<file path="config.mk">
export PLATFORM = asap7
export DESIGN_NAME = regfile
export DESIGN_NICKNAME = d
export VERILOG_FILES = /design/src/rtl/regfile_pkg.sv /design/src/rtl/regfile_rd_port.sv /design/src/rtl/regfile.sv
export SDC_FILE = /design/constraint.sdc
export NUM_CORES = 2
export LEC_CHECK = 0
export BUFFER_PORTS_ARGS = -buffer_cell BUFx2_ASAP7_75t_R
export CORE_UTILIZATION = 58
export CORNER = WC
export CTS_BUF_LIST = BUFx4_ASAP7_75t_R BUFx8_ASAP7_75t_R
export DETAILED_ROUTE_END_ITERATION = 10
export MAX_ROUTING_LAYER = M5
export PLACE_DENSITY = 0.77
export SLEW_MARGIN = 5
export SYNTH_ARGS = -nofsm -noshare
export SYNTH_HDL_FRONTEND = slang
export SYNTH_SLANG_ARGS = --single-unit
</file>
<file path="constraint.sdc">
# times in ps, capacitances in fF
create_clock -name clk -period 710 [get_ports clk]
set_input_delay 142 -clock clk [delete_from_list [all_inputs] [get_ports clk]]
set_output_delay 142 -clock clk [all_outputs]
set_load 1 [all_outputs]
</file>
<file path="src/rtl/regfile_pkg.sv">
// regfile_pkg: shared CPU constants used by the register file, the MEM stage and decode.
package regfile_pkg;
   localparam int DATA_W = 32;
   localparam int ADDR_W = 5;
   localparam logic [ADDR_W-1:0] REG_ZERO = 5'd0;
   localparam logic [DATA_W-1:0] ZERO_WORD = 32'h0;
endpackage

</file>
<file path="src/rtl/regfile_rd_port.sv">
// regfile_rd_port: one combinational read port with reset/enable/r0 gating and write-back bypass.
module regfile_rd_port #(
   parameter int DATA_W = regfile_pkg::DATA_W,
   parameter int ADDR_W = regfile_pkg::ADDR_W,
   parameter int NREG = 2 ** ADDR_W
) (
   input  logic              reset,
   input  logic              re,
   input  logic [ADDR_W-1:0] raddr,
   input  logic              we,
   input  logic [ADDR_W-1:0] waddr,
   input  logic [DATA_W-1:0] wdata,
   input  logic [DATA_W-1:0] regs [NREG],
   output logic [DATA_W-1:0] rdata
);
   import regfile_pkg::*;
   always_comb
      rdata = (reset || !re || raddr == ADDR_W'(REG_ZERO)) ? DATA_W'(ZERO_WORD)
            : (we && waddr == raddr) ? wdata
            : regs[raddr];
endmodule

</file>
<file path="src/rtl/regfile.sv">
// regfile: 32x32 register file, one write port, two bypassed combinational read ports.
module regfile #(
   parameter int DATA_W = regfile_pkg::DATA_W,
   parameter int ADDR_W = regfile_pkg::ADDR_W,
   parameter int NREG = 2 ** ADDR_W
) (
   input  logic              clk,
   input  logic              reset,
   input  logic              we,
   input  logic [ADDR_W-1:0] waddr,
   input  logic [DATA_W-1:0] wdata,
   input  logic              re1,
   input  logic [ADDR_W-1:0] raddr1,
   output logic [DATA_W-1:0] rdata1,
   input  logic              re2,
   input  logic [ADDR_W-1:0] raddr2,
   output logic [DATA_W-1:0] rdata2
);
   import regfile_pkg::*;
   logic [DATA_W-1:0] regs_q [NREG];
   logic [DATA_W-1:0] regs_d [NREG];
   // r0 is never written, so after the first reset it stays zero
   always_comb begin
      regs_d = regs_q;
      if (we && waddr != ADDR_W'(REG_ZERO)) regs_d[waddr] = wdata;
   end
   always_ff @(posedge clk)
      if (reset) regs_q <= '{default: DATA_W'(ZERO_WORD)};
      else regs_q <= regs_d;
   regfile_rd_port #(.DATA_W(DATA_W), .ADDR_W(ADDR_W), .NREG(NREG)) u_rd1 (
      .reset(reset), .re(re1), .raddr(raddr1), .we(we), .waddr(waddr), .wdata(wdata),
      .regs(regs_q), .rdata(rdata1)
   );
   regfile_rd_port #(.DATA_W(DATA_W), .ADDR_W(ADDR_W), .NREG(NREG)) u_rd2 (
      .reset(reset), .re(re2), .raddr(raddr2), .we(we), .waddr(waddr), .wdata(wdata),
      .regs(regs_q), .rdata(rdata2)
   );
endmodule

</file>
# == After elaboration in Yosys (flattened, before gate mapping) ==
# Index checks and enable logic that the tools add are counted.
# op_classes
magnitude_cmp,4
eq_ne,2
n_mux,13
bitwise_logic,3
reduce_logical,13
# ops
cell,count
bitwise mux 1024 bit,1
binary-select mux 32 bit (select 5 bit),2
two-way mux 32 bit,9
demux 32 bit (select 5 bit),1
greater-or-equal comparator 6 bit (second input constant),3
inverter 5 -> 6 bit,3
== test 5 bit,2
logical NOT 5 bit,2
less-than comparator 6 x 1 -> 1 bit (second input constant),1
nonzero test 5 bit,1
logical AND 1 bit,4
logical OR 1 bit,4
logical NOT 1 bit,2
# word_totals
ff_bits,1024
inputBits,52

# == Depth between registers and ports, before layout ==
# logic_depth
word_depth,6
ltp_mapped,10
ltp_nobuf,6

# == Cells and area by module ==
# Synthesis repeated with hierarchy kept, for this count alone.
# unflattened
cells_unflattened,8660
area_unflattened_um2,961.522
# modules_own_cells
module,instances,cells_each,area_per_inst_um2
regfile,1,4672,599.530
regfile_rd_port,2,1994,180.996

# == Worst setup path before layout ==
# OpenSTA, ideal clock, no wires.
# synth_path
path_type,input port to output port
from,input raddr1[0]
to,output rdata1[25]
arrival_time_ps,522.4
required_time_ps,568.0
setup_slack_ps,45.6
stages,10
path_cell_list,BUFx6f BUFx12f BUFx12f NAND2x1 OA211x2 OA21x2 OA33x2 AO221x1 OA211x2 BUFx3
# synth_between
elab_chain_cells,6
# synth_lines
element,line_no,source
from (decl),regfile.sv:13,"input logic [ADDR_W-1:0] raddr1,"
inverter 5 -> 6 bit (implied by the code),regfile_rd_port.sv:20,: regs[raddr];
binary-select mux 32 bit (select 5 bit),regfile_rd_port.sv:20,
two-way mux 32 bit (implied by the code) (2 in a row),regfile_rd_port.sv:20,
two-way mux 32 bit,regfile_rd_port.sv:19,: (we && waddr == raddr) ? wdata
two-way mux 32 bit (*),regfile_rd_port.sv:18,rdata = (reset || !re || raddr == ADDR_W'(REG_ZERO)) ? DATA_W'(ZERO_WORD)
to (decl),regfile.sv:14,"output logic [DATA_W-1:0] rdata1,"
# Mark *: on every way between the ends. The rest lies on a longest branch, timed or not. The select of a mux whose other input is x is not followed.

# == Final worst setup path ==
# layout_path
from,input raddr2[0]
to,output rdata2[11]
# layout_between
elab_chain_cells,6
# layout_lines
element,line_no,source
from (decl),regfile.sv:16,"input logic [ADDR_W-1:0] raddr2,"
inverter 5 -> 6 bit (implied by the code),regfile_rd_port.sv:20,
binary-select mux 32 bit (select 5 bit),regfile_rd_port.sv:20,
two-way mux 32 bit (implied by the code) (2 in a row),regfile_rd_port.sv:20,
two-way mux 32 bit,regfile_rd_port.sv:19,
two-way mux 32 bit (*),regfile_rd_port.sv:18,
to (decl),regfile.sv:17,output logic [DATA_W-1:0] rdata2
# Marked as above.

==> flow_metrics.tcl <==
set metrics [dict create \
    status "finished, violations left" \
    violations "setup timing" \
    cts.path.max_buffers 3 \
    clk_root_buffer_cell "BUFx8" \
    largest_register_ffs 992 \
    die_y_um 42.6 \
    wl_per_cell_um 3.97 \
    largest-register "regs_q" \
    via_per_inst 10.1 \
    gr-total-overflow 0 \
    die_area_um2 1810 \
    holdBufCountCts 0 \
    ys_seq_elements 992 \
    num_vias 81280 \
    reg_top3 "regs_q: 992 flops" \
    grt_pass1_wl_um 43600 \
    grt_setup_unrepaired "true" \
    power.density_nw_per_um2 3220 \
    crit_required_ps 568 \
    worstPathMaxFanout 7 \
    peakVddDrop_mv 1.65 \
    min_path_type "input pin to flop" \
    critPathKind "input pin to primary output" \
    routabilityCongestion 0.757 \
    worstSkewPairLatency_ps 158 \
    io-pin-count 116 \
    synth_area_um2 956 \
    finalWirelength_um 32000 \
    die_w_um 42.6 \
    hold_viol 0 \
    synth_cells 8372 \
    numClockSinks 992 \
    max_slew_margin_pct 14.9 \
    synth_seq_area_share_pct 30.3 \
    rows 150 \
    fin_crit_sh_pct 106 \
    start_util_pct 58.2 \
    nNetsFinal 7638 \
    ctsHtreeMaxLevel 4 \
    setup_ws_ps -44.4 \
    period_needed_ps 754 \
    timing.hold.ws_ps 53.8 \
    grt_max_degree 120 \
    cts.clk_slew.worst_paths_ps 24 \
    endpoint_kind "primary output" \
    syn_to_final_growth_pct 1.69 \
    ys_warn_count 1 \
    max_cap_violations 0 \
    finalSetupViolCount 62 \
    gr-usage-all-layers_pct 26.0 \
    drive_gt1_share_pct 44.7 \
    fmax_mhz 1330 \
    worstMarginPinSlew_ps 272 \
    portBuffers 115 \
    dpl.hpwl_um 19300 \
    final_util_pct 59.2 \
    firstDrtPassIters 6 \
    cts_buffers 130 \
    crit_arrival_ps 612 \
    drtIter0Drc 3133 \
    crit_path_start_kind "input pin" \
    skew_ps 0 \
    cts_tree "done" \
    core_area_um2 1640 \
    synth_nets 8424 \
    grt_pass1_vias 65306 \
    leakagePower_nw 13600 \
    drc 0 \
    drtAntennaViolNets 0 \
    ys_types 36 \
    post_synth.cell_area_avg_um2 0.114 \
    diodes 0 \
    slew_viol_final 0 \
]
-- metrics by stage --
stage          cells  setup slack [ps]  cell area (um2)  TNS (ps)  power [mW]
2_1_floorplan   8372              45.6              956         0        1.79
3_3_place_gp    7546             -66.5              891     -3036        1.88
3_5_place_dp    7546             -62.4              891     -3040        1.88
4_1_cts         7957             -49.4              959      -638        3.08
5_1_grt         8060             -51.8              972     -1161        3.17
6_report        8060             -44.4              972     -1163        3.13
-- final timing paths --
check / cells after the start / slack (ps) / to / from
setup / recovery: 9 / -44 / rdata2[11] / raddr2[0]
hold / removal: 3 / 54 / regs_q[60] / reset
setup reg to reg: 4 / 465 / regs_q[203] / regs_q[203]
hold reg to reg: 2 / 125 / regs_q[957] / regs_q[957]
-- cells in the mapped netlist --
| cell | count | area share (%) |
|---|---|---|
| BUFx2 | 1755 | 13 |
| OA211x2 | 1723 | 21 |
| NAND2x1 | 1219 | 11 |
| DFFHQNx1 | 992 | 30 |
| AO21x1 | 852 | 7.8 |
| INVx1 | 592 | 2.7 |
| OA21x2 | 196 | 2.1 |
| AND2x2 | 166 | 1.5 |
| OR3x1 | 161 | 1.5 |
| NOR2x1 | 114 | 1.0 |
| BUFx3 | 106 | 0.97 |
| AND3x1 | 83 | 0.76 |
| AO221x1 | 70 | 1.1 |
| AO32x1 | 48 | 0.59 |
| OR4x1 | 47 | 0.50 |
| OR2x2 | 43 | 0.39 |
| AOI22x1 | 42 | 0.64 |
| OA33x2 | 30 | 0.46 |
| BUFx6f | 26 | 0.40 |
| BUFx4f | 19 | 0.23 |
| AOI211x1 | 18 | 0.33 |
| AOI221x1 | 14 | 0.30 |
| BUFx12f | 10 | 0.27 |
| XNOR2x2 | 6 | 0.10 |
| AND4x1 | 5 | 0.053 |
| AND5x1 | 5 | 0.061 |
| AO33x2 | 5 | 0.076 |
| AO22x1 | 4 | 0.055 |
| OAI21x1 | 4 | 0.049 |
| OR5x1 | 4 | 0.049 |
| XOR2x2 | 4 | 0.067 |
| OA222x2 | 3 | 0.055 |
| AOI21x1 | 2 | 0.024 |
| NAND3x1 | 2 | 0.034 |
| AO222x2 | 1 | 0.018 |
| INVx2 | 1 | 0.0061 |
-- cells in the final DEF (no fill, tap or decap), types with 9 or more instances in the layout --
cell and count:
INVx2 11, AOI211x1 18, AND3x1 79, BUFx12f 107
AO221x1 70, AOI22x1 42, BUFx2 439, AO21x1 850
NAND2x1 1210, BUFx5 33, NOR2x1 112, OR2x2 43
OA21x2 196, INVx1 582, OR3x1 161, INVx3 11
BUFx4f 42, NAND2x2 9, AO32x1 46, BUFx4 40
OR4x1 47, AND2x2 158, DFFHQNx1 992, OA211x2 1723
BUFx8 174, BUFx6f 181, OA33x2 30, BUFx3 180
AOI221x1 14
-- kinds of logic after synthesis --
logic type,count (synthesis),share of synthesized area (%)
buffers and inverters,2509,18.0
DFF,992,30.3
AOI/OAI and AO/OA,3012,34.6
xor gates and xnor gates,10,0.168
and+or+nand+nor,1849,17.0
-- power by group --
group | internal (mW) | leakage, nW | switching [mW] | total (mW)
clock | 0.718 | 652 | 0.507 | 1.23
sequential | 1.33 | 2510 | 0.0126 | 1.35
combinational | 0.254 | 10400 | 0.298 | 0.562
-- per-layer routing --
metal  vias to the layer above  global-route usage [%]  share of wire (%)  wire [um]
M1                       26689                       -                  -          -
M2                       42901                    44.5                 27       8650
M3                       10414                    40.2                 47      14900
M4                        1276                    8.21                 22       7040
M5                           0                    4.74                4.4       1420
M6                           0                       -                  0          0
M7                           -                       -                  0          0
-- area by class of cell --
cell class / count / area [um2]
clock buffer: 208 / 33.8
clock inverter: 22 / 1.60
fill: 8007 / 670
inverter: 593 / 26.6
multi-input combinational: 4872 / 496
sequential: 992 / 289
tap: 376 / 11.0
timing repair buffer: 997 / 114
-- critical path, stage by stage --
cell and delay (ps):
BUFx12f 24, XOR2x2 65, OR4x1 48, BUFx2 40
NOR2x1 33, BUFx6f 42, OR5x1 91, OA211x2 74
BUFx6f 33
-- repair_timing --
action                                  in CTS  in global routing
pin swaps                                  183                130
gates resized for setup                    396                124
setup buffers                              144                 87
cloned                                      38                 21
endpoints found under the setup margin      64                 64
(Power assumes the default switching activity.)
